--- config.mk ---
export PLATFORM = ihp-sg13g2
export DESIGN_NAME = fifo_flow_writer
export DESIGN_NICKNAME = d
export VERILOG_FILES = /design/src/rtl/fifo_flow_pkg.sv /design/src/rtl/fifo_flow_writer_resume_timer.sv /design/src/rtl/fifo_flow_writer.sv
export SDC_FILE = /design/constraint.sdc
export NUM_CORES = 1
export LEC_CHECK = 0
export BUFFER_PORTS_ARGS = -buffer_cell sg13g2_buf_2
export CORE_MARGIN = 20
export CORE_UTILIZATION = 35
export CTS_CLUSTER_SIZE = 5
export DETAILED_ROUTE_END_ITERATION = 10
export GPL_TIMING_DRIVEN = 0
export PLACE_DENSITY = 0.6
export SLEW_MARGIN = 20
export SYNTH_ARGS = -nofsm -noshare
export SYNTH_HDL_FRONTEND = slang
export SYNTH_SLANG_ARGS = --single-unit
--- constraint.sdc ---
create_clock -name clk -period 2.08 [get_ports clk]
set_input_delay 0.416 -clock clk [delete_from_list [all_inputs] [get_ports clk]]
set_output_delay 0.416 -clock clk [all_outputs]
set_load 0.05 [all_outputs]
--- src/rtl/fifo_flow_pkg.sv ---
// rtl/fifo_flow_pkg.sv - shared encodings for the FIFO flow-control writer and monitor
package fifo_flow_pkg;

    localparam int DATA_W_DEF = 4;
    localparam int TIMER_W    = 4;

    typedef enum logic [1:0] {
        ST_IDLE  = 2'd0,
        ST_SEND  = 2'd1,
        ST_PAUSE = 2'd2,
        ST_ERROR = 2'd3
    } state_t;

    // Ordered by precedence: when events coincide the highest encoding wins (error > pause > continue).
    typedef enum logic [1:0] {
        EVT_NONE     = 2'd0,
        EVT_CONTINUE = 2'd1,
        EVT_PAUSE    = 2'd2,
        EVT_ERROR    = 2'd3
    } evt_t;

    function automatic evt_t resolve_evt(input logic i_pause, input logic i_continue, input logic i_error);
        if (i_error)
            return EVT_ERROR;
        else if (i_pause)
            return EVT_PAUSE;
        else if (i_continue)
            return EVT_CONTINUE;
        else
            return EVT_NONE;
    endfunction

endpackage

--- src/rtl/fifo_flow_writer_resume_timer.sv ---
// rtl/fifo_flow_writer_resume_timer.sv - loadable down-counter pacing the restart after continue
module resume_timer
    import fifo_flow_pkg::*;
(
    input  logic               clk,
    input  logic               reset,
    input  logic               i_en,
    input  logic               i_load,
    input  logic [TIMER_W-1:0] i_load_val,
    input  logic               i_clear,
    output logic               o_busy,
    output logic               o_done
);

    logic [TIMER_W-1:0] r_count;

    always_ff @(posedge clk) begin
        if (reset) begin
            r_count <= '0;
        end else if (i_en) begin
            if (i_clear)
                r_count <= '0;
            else if (i_load)
                r_count <= i_load_val;
            else if (r_count != '0)
                r_count <= r_count - 1'b1;
        end
    end

    assign o_busy = (r_count != '0);
    assign o_done = (r_count == TIMER_W'(1));

endmodule

--- src/rtl/fifo_flow_writer.sv ---
// rtl/fifo_flow_writer.sv - producer-side flow-control engine pushing source words into the FIFO
module fifo_flow_writer
    import fifo_flow_pkg::*;
#(
    parameter int DATA_W       = DATA_W_DEF,
    parameter int RESUME_DELAY = 2,
    parameter int CNT_W        = 16
) (
    input  logic              clk,
    input  logic              reset,
    input  logic              i_init,
    input  logic              i_src_valid,
    input  logic [DATA_W-1:0] i_src_data,
    output logic              o_src_ready,
    input  logic              i_fifo_full,
    input  logic              i_pause_evt,
    input  logic              i_continue_evt,
    input  logic              i_error_evt,
    input  logic [DATA_W-1:0] i_evt_code,
    output logic              o_push,
    output logic [DATA_W-1:0] o_push_data,
    output logic [1:0]        o_state,
    output logic [CNT_W-1:0]  o_words_sent,
    output logic [DATA_W-1:0] o_pause_code,
    output logic [DATA_W-1:0] o_error_code
);

    state_t             r_state;
    state_t             w_next_state;
    evt_t               w_evt;
    logic               w_src_ready;
    logic               w_xfer;
    logic               w_tmr_load;
    logic               w_tmr_clear;
    logic               w_tmr_busy;
    logic               w_tmr_done;
    logic               r_push;
    logic [DATA_W-1:0]  r_push_data;
    logic [CNT_W-1:0]   r_words_sent;
    logic [DATA_W-1:0]  r_pause_code;
    logic [DATA_W-1:0]  r_error_code;

    // Events only exist while enabled; a masked event is dropped, never queued.
    assign w_evt  = i_init ? resolve_evt(i_pause_evt, i_continue_evt, i_error_evt) : EVT_NONE;
    assign w_xfer = i_src_valid && w_src_ready;

    always_ff @(posedge clk) begin
        if (reset)
            r_state <= ST_IDLE;
        else if (i_init)
            r_state <= w_next_state;
    end

    always_comb begin
        w_next_state = r_state;
        case (r_state)
            ST_IDLE:  if (i_src_valid) w_next_state = ST_SEND;
            ST_SEND: begin
                if (w_evt == EVT_ERROR)      w_next_state = ST_ERROR;
                else if (w_evt == EVT_PAUSE) w_next_state = ST_PAUSE;
            end
            ST_PAUSE: begin
                if (w_evt == EVT_ERROR)                   w_next_state = ST_ERROR;
                else if (w_evt != EVT_PAUSE && w_tmr_done) w_next_state = ST_SEND;
            end
            default:  w_next_state = r_state;
        endcase
    end

    always_comb begin
        w_src_ready = 1'b0;
        w_tmr_load  = 1'b0;
        w_tmr_clear = 1'b0;
        case (r_state)
            ST_SEND: w_src_ready = i_init && !i_fifo_full && (w_evt != EVT_PAUSE) && (w_evt != EVT_ERROR);
            ST_PAUSE: begin
                w_tmr_clear = (w_evt == EVT_PAUSE) || (w_evt == EVT_ERROR);
                w_tmr_load  = (w_evt == EVT_CONTINUE) && !w_tmr_busy;
            end
            default: ;
        endcase
    end

    resume_timer u_resume_timer (
        .clk        (clk),
        .reset      (reset),
        .i_en       (i_init),
        .i_load     (w_tmr_load),
        .i_load_val (TIMER_W'(RESUME_DELAY)),
        .i_clear    (w_tmr_clear),
        .o_busy     (w_tmr_busy),
        .o_done     (w_tmr_done)
    );

    always_ff @(posedge clk) begin
        if (reset) begin
            r_push       <= 1'b0;
            r_push_data  <= '0;
            r_words_sent <= '0;
            r_pause_code <= '0;
            r_error_code <= '0;
        end else if (i_init) begin
            r_push <= w_xfer;
            if (w_xfer)
                r_push_data <= i_src_data;
            if (r_push && !(&r_words_sent))
                r_words_sent <= r_words_sent + CNT_W'(1);
            if (r_state == ST_SEND || r_state == ST_PAUSE) begin
                if (w_evt == EVT_ERROR)
                    r_error_code <= i_evt_code;
                else if (w_evt == EVT_PAUSE)
                    r_pause_code <= i_evt_code;
            end
        end
    end

    // A word held over a freeze is presented once init returns, so it is delayed, not duplicated.
    assign o_push       = r_push && i_init;
    assign o_push_data  = r_push_data;
    assign o_src_ready  = w_src_ready;
    assign o_state      = r_state;
    assign o_words_sent = r_words_sent;
    assign o_pause_code = r_pause_code;
    assign o_error_code = r_error_code;

endmodule
==> results of run 1 <==
-- layer usage --
metal	vias to the layer above	share of wire [%]	wire length (µm)
Metal4	2	1.3	87
Metal3	12	42	2860
Metal1	934	-	-
Metal5	-	0.10	7
Metal2	751	57	3880
-- final cells by class --
type	count	area, µm²	area share (%)
Sequential cell	35	1710	39.8
Inverter	10	54.4	1.26
Clock buffer	9	131	3.03
Clock inverter	5	27.2	0.632
Timing Repair Buffer	53	468	10.9
Multi-Input combinational cell	157	1560	36.2
Tie cell	35	254	5.90
Buffer	10	98.0	2.27
-- logic make-up after synthesis --
group / count (synthesis) / share of synthesized area, %
buffers and inverters: 20 / 4.44
DFF: 35 / 49.9
other: 1 / 0.211
AOI/OAI and AO/OA: 37 / 10.5
muxes: 7 / 3.70
and+or+nand+nor: 112 / 30.9
xor gates and xnor gates: 1 / 0.423
-- power by group --
group          switching [mW]  internal (mW)
Clock                   0.165          0.166
Sequential             0.0195          0.943
Combinational          0.0832         0.0626
Total                   0.268           1.17
-- stage by stage --
stage	total power, mW	instance area, µm²
floorplan	1.07	3680
global placement	1.11	4100
detailed placement	1.12	4150
CTS	1.45	4310
global route	1.50	4310
finish	1.44	4310
-- placed cells by master, fill, tap and decap left out, types with 8 or more instances in the layout --
cell type / count
nand2_1: 19
buf_1: 14
a21oi_1: 23
nand3_1: 12
buf_2: 47
inv_1: 15
nor3_1: 15
tiehi: 35
dfrbpq_1: 35
o21ai_1: 8
nor2_1: 14
buf_4: 10
nand2b_1: 12
-- worst max-delay path: stages --
cell	delay (ns)
buf_8	0.05
buf_1	0.15
nor2b_1	0.24
and3_1	0.17
buf_2	0.14
-- flip-flops by register name (all words and copies together), names as in the netlist --
register                flops
r_push                      1
o_state                     2
o_pause_code                4
o_push_data                 4
u_resume_timer.r_count      4
o_error_code                4
o_words_sent               16
-- worst max path at each step --
| stage | cells past startpoint | end | slack, ns |
|---|---|---|---|
| after detailed placement | 8 | o_words_sent[11] | 0.35 |
| after global placement | 4 | o_src_ready | 0.67 |
| after global routing | 5 | o_src_ready | 0.45 |
| after floorplan | 3 | o_src_ready | 0.74 |
| final | 5 | o_src_ready | 0.49 |
| after CTS | 5 | o_src_ready | 0.49 |
==> impl_results.md, run 1 <==
- Outcome: completed
- Hold wc startpoint: u_resume_timer.r_count[3]
- Die H: 139 µm
- Unrepaired setup endpoints after global routing: no
- Antenna-violating nets left: 0
- Slew Viols, Final: 0
- Mean Syn Cell Area: 16.1 µm²
- Netlist cell types: 31
- Clock transition at the registers of the reported paths: 0.04 ns
- Max-fanout violation count: 0
- GP Congestion: ~0.49
- Slew margin rel.: 87.5%
- Resized cells post-CTS: 0
- Via Count: roughly 1700
- Post-DP HPWL: 5380 µm
- Placement Rows: 25
- Endpoints failing setup: 0
- Synth top cells by count: dfrbpq_1, a21oi_1, nand2_1, nor3_1, nor2_1
- Global routing usage on Metal3: 7.83%
- Mapped Area: 3430 µm²
- Least-Margin Pin Slew: 0.314 ns
- Hold Path End: u_resume_timer.r_count[3]
- Initial antenna violation count: 0
- Final WL: 6830 µm
- CTS hold repair buffers: 0
- Fin crit share: 76.7%
- FILL cells: 577
- Setup crit start kind: input pin
- Setup WS post-layout: 0.485 ns
- N_taps: 0
- DRC Markers: 0
- Worst Path Arrival: 1.18 ns
- HP Class: register to register
- DRT iter0 DRCs: 85
- Port Buffers: between 40 and 50
- Final critical-path required period: ~1.6 ns
- Worst Skew: 0.00560 ns
- GRT overflow: 0
- R2R depth: 6
- Clock Tree Root: buf_4
- Worst setup EP type: primary output
- DRT Pass-1 Iters: 4
- Initial Util: 36.8%
- H-tree level count: 3
- Final net count: 327
- Leak Pwr: 329 nW
- DIE AREA: 19300 µm²
- Place WS: 0.352 ns
- Die width: 139 µm
- Hold Path Depth: 2
- Critical Path Source: i_init
- Clock buffer depth: 2
- TritonCTS Sinks: 35
- Fmax: ~630 MHz
- Core Box Area: 9340 µm²
- Top cell type's share of synthesized area: 49.9%
- Final-report hold violation count: 0
- RR Endpoint: o_words_sent[11]
- Post-CTS setup buffer count: 0
- WP data required: 1.66 ns
- Largest net degree at the start of global routing: 9
- Metal2 Use GR: 13.1%
- Vias in the first global route: 1752
- Worst setup path category: input pin to primary output
- Area leader, netlist: dfrbpq_1
- Area growth syn-to-layout: 25.4%
- Ranking of synthesized cells by area: dfrbpq_1, a21oi_1, nand2_1, nor3_1, mux2_1
- Reg-to-Reg Start: o_words_sent[3]
- # IOs: 48
- Worst-skew pair later-pin latency: 0.22 ns
- Share of cells above drive strength 1: 19.7%
- Power per Cell Area: approximately 330 nW/µm²
- Hold slack: around 0.30 ns
- Setup TNS: 0 ns
- Post-Synthesis Cells: 213
- First-pass GRT wire length: around 11000 µm
- Post-DR vias/cell: approximately 5.4
- Synth warn: 1
- GR Util All Layers: under 10%
- Placed insts: 300
- Max-Cap Viols: 0
- TritonCTS clock tree: done
- Final std cells w/o fill: 314
- Post-DR wirelength/cell: 21.7 µm
- Crit path max fanout: 8
- Reg2reg setup slack: approximately 0.73 ns
- Worst vdd ir: 4.60 mV
- GR Metal4 Demand/Resource: 0%
- # diodes: 0
- Seq cells post-synth: 35
- Gr busiest metal: Metal2
- TritonCTS Buffers: 9
- Seq/Total Area, Yosys: 49.9%
- Post-Route Utilization: a little under half
- Most used DFF post-synth: dfrbpq_1
- Cell with the most instances after synthesis: dfrbpq_1
(Power assumes the default switching activity.)
==> run 2, diff against run 1 <==
--- a/config.mk
+++ b/config.mk
@@ -11,7 +11,7 @@
 export CTS_CLUSTER_SIZE = 5
 export DETAILED_ROUTE_END_ITERATION = 10
 export GPL_TIMING_DRIVEN = 0
-export PLACE_DENSITY = 0.6
+export PLACE_DENSITY = 0.62
 export SLEW_MARGIN = 20
 export SYNTH_ARGS = -nofsm -noshare
 export SYNTH_HDL_FRONTEND = slang
==> constraint.sdc (replaced) <==
create_clock -name clk -period 1.3 [get_ports clk]
set_input_delay 0.26 -clock clk [delete_from_list [all_inputs] [get_ports clk]]
set_output_delay 0.26 -clock clk [all_outputs]
set_load 0.05 [all_outputs]
==> run 2 against run 1 <==
Effect of this change: worst hold slack got worse by 0.090 ns; core utilization grew 0.25 points; global-route usage down 0.088 points; sequential share of layout area is 0.17 points lower; clock-buffer cell count stayed put; combinational power grew 58%; design area grew 0.55%; total power is 60% higher; sequential power grew 60%; first-iteration DRC count down 46%; critical path type is now input pin to register.
==> impl_results.md, run 2 (synthesis results as in run 1) <==
- Hold Path Depth: 3 (+1)
- GP Congestion: 0.502 (+3.5%)
- Post-DP HPWL: 5300 µm (-1.5%)
- Place WS: -0.284 ns (-0.636 ns)
- Crit path max fanout: 8 (unchanged)
- GRT overflow: 0 (unchanged)
- Max-Cap Viols: 0 (unchanged)
- # IOs: 48 (unchanged)
- Max-fanout violation count: 0 (unchanged)
- Clock transition at the registers of the reported paths: 0.04 ns (about the same)
- Via Count: 1681 (-1.1%)
- GR Util All Layers: 4.98% (-0.088 points)
- Worst-skew pair later-pin latency: 0.23 ns (about the same)
- Sw Share: 18.3% (-0.26 points)
- Bufs and invs on worst path: 4 (+1)
- Initial antenna violation count: 0 (unchanged)
- Worst setup EP type: register
- CTS hold repair buffers: 0 (unchanged)
- TritonCTS Buffers: 9 (unchanged)
- Final-report hold violation count: 0 (unchanged)
- Fin area: 4330 µm² (+0.55%)
- Clock buffer depth: 2 (unchanged)
- Port Buffers: 46 (unchanged)
- Most frequent cells in the layout: buf_2, tiehi, dfrbpq_1, a21oi_1, nand2_1
- DRT Pass-1 Iters: 4 (unchanged)
- Post-DR vias/cell: 5.32 (-1.7%)
- N_taps: 0 (unchanged)
- Unrepaired setup endpoints after global routing: no
- HP Class: input pin to register
- Worst setup path category: input pin to register
- Antenna-violating nets left: 0 (unchanged)
- Max stage delay on crit path: 0.19 ns (-0.05 ns)
- Die H: 139 µm (unchanged)
- Total power: 2.30 mW (+60%)
- Combinational power share: 10.0% (about the same)
- Initial Util: 36.8% (unchanged)
- Worst vdd ir: 4.02 mV (-13%)
- Worst Skew: 0.00554 ns (-0.0000623 ns)
- Setup WS post-layout: 0.0363 ns (-0.449 ns)
- Clock power share: 23.1% (about the same)
- Worst Path Arrival: 1.37 ns (+0.19 ns)
- WP data required: 1.41 ns (-0.25 ns)
- Cell area after placement: 4150 µm² (unchanged)
- First-pass GRT wire length: 10600 µm (-2.6%)
- DRC Markers: 0 (unchanged)
- DIE AREA: 19300 µm² (unchanged)
- # diodes: 0 (unchanged)
- Hold wc startpoint: i_evt_code[2]
- Outcome: completed
- Number of flip-flops in the largest register: 16 (unchanged)
- TritonCTS Sinks: 35 (unchanged)
- RR Endpoint: o_words_sent[11]
- Core Box Area: 9340 µm² (unchanged)
- Vias in the first global route: 1719 (-1.9%)
- Worst-path cell chain: buf_8, buf_1, nand4_1, or2_1, buf_4, buf_2, nor4_2, mux2_1
- Placement Rows: 25 (unchanged)
- Fmax: 791 MHz
- Setup crit start kind: input pin
- Final net count: 329 (+0.61%)
- Final WL: 6770 µm (-0.89%)
- Switching pwr: 421 µW (+57%)
- Largest net degree at the start of global routing: 9 (unchanged)
- Fin crit share: 97.2%
- Final critical-path required period: 1.26 ns
- Share of cells above drive strength 1: 20.9% (+1.1 points)
- Post-DR wirelength/cell: 21.4 µm (-1.5%)
- Slew margin rel.: 87.4% (-0.11 points)
- Reg-to-Reg Start: o_words_sent[3]
- Least-Margin Pin Slew: 0.317 ns (+0.00287 ns)
- Reg2reg setup slack: 0.07 ns (-0.66 ns)
- Clock Tree Root: buf_4
- Slew Viols, Final: 0 (unchanged)
- Placed insts: 300 (unchanged)
- H-tree level count: 3 (unchanged)
- R2R depth: 6 (unchanged)
- Hold Path End: o_error_code[2]
- Leak Pwr: 328 nW (-0.20%)
- Endpoints failing setup: 0 (unchanged)
- Register share of total power: 66.9% (about the same)
- TritonCTS clock tree: done
- Power per Cell Area: 530 nW/µm² (+59%)
- DRT iter0 DRCs: 46 (-46%)
- Kind of cell adding the most delay to the critical path: simple AND/OR/NAND/NOR gates
- FILL cells: 583 (+1.0%)
- Area growth syn-to-layout: 26.1%
- CP max stage cell: nor4_2
- Die width: 139 µm (unchanged)
- Int Power: 1.88 mW (+60%)
- Most common cell after layout, fill and taps aside: buf_2
- Final std cells w/o fill: 316 (+0.64%)
[run 2: stage by stage]
step	utilization (%)	setup TNS, ns	hold slack, ns
after global placement	43.9	0	0.279
final	46.3	0	0.208
after global routing	46.3	0	0.202
after CTS	46.2	0	0.199
after floorplan	-	0	0.264
after detailed placement	44.4	-1.86	0.279
[run 2: worst register-to-register path: cells and delay by family, from the launching register on]
kind | cells | stage delay, ns
DFF | 1 | 0.23
buffers and inverters | 2 | 0.18
muxes | 1 | 0.19
and+or+nand+nor | 3 | 0.50
[run 2: layer usage]
layer	GRT usage, %	vias up	routed length, µm
Metal4	0	0	76
Metal2	12.2	722	3660
Metal3	8.22	14	3030
Metal1	-	945	-
Metal5	0	-	0
[run 2: worst max-delay path by stage]
| stage | slack, ns | from | cells after the start | endpoint |
|---|---|---|---|---|
| 5_1_grt | 0.0002 | i_init | 8 | o_words_sent[11] |
| 6_report | 0.04 | i_init | 8 | o_words_sent[11] |
| 4_1_cts | 0.01 | o_state[0] | 4 | o_src_ready |
| 2_1_floorplan | 0.06 | o_words_sent[0] | 5 | o_words_sent[11] |
| 3_5_place_dp | -0.28 | i_init | 8 | o_words_sent[11] |
| 3_3_place_gp | 0.04 | i_init | 6 | o_words_sent[11] |
[run 2: repair_timing]
item | in CTS | in global routing
resized for setup | 0 | 4
endpoints found under the hold margin | 0 | 0
pin swaps | 1 | 2
endpoints found under the setup margin | 1 | 3
setup buffers | 1 | 1
[run 2: area by class of cell]
class | instances | area (µm²) | share of cell area, %
Sequential cell | 35 | 1720 | 39.6
Multi-Input combinational cell | 157 | 1560 | 36.1
Timing Repair Buffer | 55 | 486 | 11.2
Tie cell | 35 | 254 | 5.87
Clock buffer | 9 | 131 | 3.02
Buffer | 10 | 98.0 | 2.26
Inverter | 10 | 54.4 | 1.26
Clock inverter | 5 | 27.2 | 0.628
[run 2: power groups by stage]
stage                     combinational (mW)  clock, mW  sequential, mW
after global routing                   0.257      0.596            1.54
final                                  0.230      0.530            1.54
after floorplan                        0.154          0            1.56
after detailed placement               0.226          0            1.55
after global placement                 0.217          0            1.56
after CTS                              0.227      0.551            1.54
==> run 3, diff against run 2 <==
--- a/config.mk
+++ b/config.mk
@@ -11,8 +11,8 @@
 export CTS_CLUSTER_SIZE = 5
 export DETAILED_ROUTE_END_ITERATION = 10
 export GPL_TIMING_DRIVEN = 0
-export PLACE_DENSITY = 0.62
-export SLEW_MARGIN = 20
+export PLACE_DENSITY_LB_ADDON = 0.25
 export SYNTH_ARGS = -nofsm -noshare
 export SYNTH_HDL_FRONTEND = slang
+export SYNTH_HIERARCHICAL = 1
 export SYNTH_SLANG_ARGS = --single-unit
==> run 3 against run 2 <==
Effect of this change: design area rose by 4.7%; non-clock buffer count increased by 1; first-iteration DRC count is 83% higher; global-route usage increased by 0.20 points; combinational power barely moved; critical path depth is 1 higher; clock power rose by 5.5%; fmax increased by 2.6%; die area grew 2.3%; worst hold slack got worse by 0.0057 ns; sequential power barely moved; register-to-register slack about the same; critical path type is now register to register; largest cell class unchanged.
==> impl_results.md, run 3 <==
- Hold wc startpoint: reset
- DIE AREA: 19800 µm² (+2.3%)
- CP max stage cell: dfrbpq_2
- Area leader, netlist: dfrbpq_1
- Place WS: -0.280 ns (+0.00316 ns)
- Worst-path cell chain: nor3_2, nand2b_1, nand2b_1, nor4_2, buf_2, nor3_2, nor2b_2, or3_2, o21ai_1
- CTS hold repair buffers: 0 (unchanged)
- Final std cells w/o fill: 337 (+6.6%)
- GP Congestion: 0.508 (+1.2%)
- Cell area after placement: 4280 µm² (+3.1%)
- Reg2reg setup slack: 0.07 ns (about the same)
- Cell with the most instances after synthesis: dfrbpq_1
- Endpoints failing setup: 0 (unchanged)
- Hold Path End: u_resume_timer/r_count[0]
- Slew margin rel.: 87.4% (about the same)
- GR Util All Layers: 5.19% (+0.20 points)
- GRT overflow: 0 (unchanged)
- Top cell type's share of synthesized area: 48.3% (-1.6 points)
- Seq cells post-synth: 35 (unchanged)
- RR Endpoint: u_resume_timer/r_count[2]
- Seq/Total Area, Yosys: 48.3% (-1.6 points)
- Post-Synthesis Cells: 227 (+6.6%)
- Clock Tree Root: buf_4
- Reg-to-Reg Start: u_resume_timer/r_count[1]
- Most common cell after layout, fill and taps aside: buf_2
- Area growth syn-to-layout: 27.8%
- H-tree level count: 3 (unchanged)
- Initial Util: 37.4% (+0.66 points)
- Setup crit start kind: register
- Power per Cell Area: 508 nW/µm² (-4.2%)
- Port Buffers: 46 (unchanged)
- DRT iter0 DRCs: 84 (+83%)
- Final net count: 348 (+5.8%)
- Ranking of synthesized cells by area: dfrbpq_1, a21oi_1, nor2_1, nand2b_1, nand2_1
- Largest net degree at the start of global routing: 9 (unchanged)
- Worst setup path category: register to register
- Fmax: 812 MHz (+2.6%)
- Synth top cells by count: dfrbpq_1, a21oi_1, nor2_1, nand2_1, nand2b_1
- Final critical-path required period: 1.23 ns (-0.0325 ns)
- Fin area: 4530 µm² (+4.7%)
- Max-Cap Viols: 0 (unchanged)
- Worst Skew: 0.00994 ns (+0.00440 ns)
- Most used DFF post-synth: dfrbpq_1
- Slew Viols, Final: 0 (unchanged)
- Post-DP HPWL: 5560 µm (+4.9%)
- # diodes: 0 (unchanged)
- Mean Syn Cell Area: 15.6 µm² (-3.1%)
- Max-fanout violation count: 0 (unchanged)
- TritonCTS Sinks: 35 (unchanged)
- TritonCTS clock tree: done
- Most frequent cells in the layout: buf_2, tiehi, dfrbpq_1, nor2_1, a21oi_1
- Leak Pwr: 321 nW (-2.2%)
- First-pass GRT wire length: 11200 µm (+5.8%)
- Post-DR vias/cell: 5.18 (-2.5%)
- Outcome: completed
- Initial antenna violation count: 0 (unchanged)
- Post-DR wirelength/cell: 21.6 µm (+0.99%)
- Clock buffer depth: 2 (unchanged)
- Clock transition at the registers of the reported paths: 0.05 ns (about the same)
- Unrepaired setup endpoints after global routing: yes
- Setup TNS: 0 ns (unchanged)
- TritonCTS Buffers: 9 (unchanged)
- Netlist cell types: 35 (+13%)
- DRC Markers: 0 (unchanged)
- Die H: 141 µm (+1.2%)
- DRT Pass-1 Iters: 4 (unchanged)
- Synth warn: 4 (+3)
- Worst vdd ir: 4.29 mV (+6.8%)
- Core Box Area: 9480 µm² (+1.5%)
- Share of cells above drive strength 1: 23.4% (+2.6 points)
- Vias in the first global route: 1831 (+6.5%)
- Least-Margin Pin Slew: 0.316 ns (-0.00133 ns)
- Antenna-violating nets left: 0 (unchanged)
- Fin crit share: 94.7% (-2.5 points)
- Mapped Area: 3550 µm² (+3.3%)
- Placement Rows: 25 (unchanged)
- FILL cells: 607 (+4.1%)
- Via Count: 1747 (+3.9%)
- HP Class: input pin to register
- N_taps: 0 (unchanged)
- Max stage delay on crit path: 0.21 ns (+0.02 ns)
- R2R depth: 9 (+3)
- Die width: 141 µm (+1.2%)
- Hold slack: 0.202 ns (-0.00566 ns)
- Worst Path Arrival: 1.34 ns (-0.03 ns)
- Worst setup EP type: register
- Setup WS post-layout: 0.0688 ns (+0.0325 ns)
- Worst-skew pair later-pin latency: 0.23 ns (about the same)
- Final WL: 7290 µm (+7.7%)
- Hold Path Depth: 2 (-1)
- Placed insts: 314 (+4.7%)
- # IOs: 48 (unchanged)
- Number of flip-flops in the largest register: 16 (unchanged)
- WP data required: 1.41 ns (about the same)
- Crit path max fanout: 4 (-4)
- Final-report hold violation count: 0 (unchanged)
## run 3: kinds of logic (layout without fill, tap and decap cells)
group	after synthesis	after routing	share of synthesized area [%]
multiplexers	7	7	3.68
XOR/XNOR	1	1	0.409
other	3	39	0.614
flip-flops	35	35	48.3
buffers and inverters	21	95	4.40
AO/OA/AOI/OAI	41	41	10.9
AND/OR/NAND/NOR	119	119	31.6
## run 3: layout make-up
type | instances | area, µm² | area share (%)
Buffer | 7 | 76.2 | 1.68
Clock buffer | 11 | 145 | 3.20
Clock inverter | 5 | 27.2 | 0.600
Inverter | 13 | 76.2 | 1.68
Multi-Input combinational cell | 168 | 1670 | 36.9
Sequential cell | 35 | 1720 | 38.0
Tie cell | 39 | 283 | 6.24
Timing Repair Buffer | 59 | 532 | 11.7
## run 3: metal layers
metal	routed length, µm	up-vias	GRT usage (%)
Metal4	37	0	0
Metal2	4150	753	13.1
Metal3	3100	6	8.22
Metal5	0	-	0
Metal1	-	988	-
## run 3: worst max-delay path by stage
stage / startpoint / to / depth (start not counted)
floorplan: u_resume_timer/r_count[0] / u_resume_timer/r_count[3] / 8
global placement: u_resume_timer/r_count[0] / u_resume_timer/r_count[3] / 8
detailed placement: i_init / u_resume_timer/r_count[3] / 8
CTS: u_resume_timer/r_count[0] / u_resume_timer/r_count[2] / 9
global route: u_resume_timer/r_count[2] / u_resume_timer/r_count[1] / 9
finish: u_resume_timer/r_count[1] / u_resume_timer/r_count[2] / 9
## run 3: report_power, final
group / internal, mW / total, mW / switching, mW
logic: 0.104 / 0.229 / 0.125
clock network: 0.282 / 0.559 / 0.277
registers: 1.50 / 1.52 / 0.0185
total: 1.88 / 2.30 / 0.421
## run 3: through the flow
step / util (%) / power, mW
2_1_floorplan: - / 1.69
3_3_place_gp: 44.7 / 1.74
3_5_place_dp: 45.1 / 1.75
4_1_cts: 47.3 / 2.32
5_1_grt: 47.8 / 2.40
6_report: 47.8 / 2.30
## run 3: what timing repair did
item / CTS / global route
setup buffers: 5 / 3
pin swaps: 3 / 5
gates resized for setup: 3 / 5
setup endpoints to repair: 4 / 5
## run 3: worst max-delay path, delay by kind of cell (launching register included)
kind | cells | cell delay [ns]
flip-flops | 1 | 0.21
buffers and inverters | 1 | 0.12
AND/OR/NAND/NOR | 7 | 0.70
AO/OA/AOI/OAI | 1 | 0.08
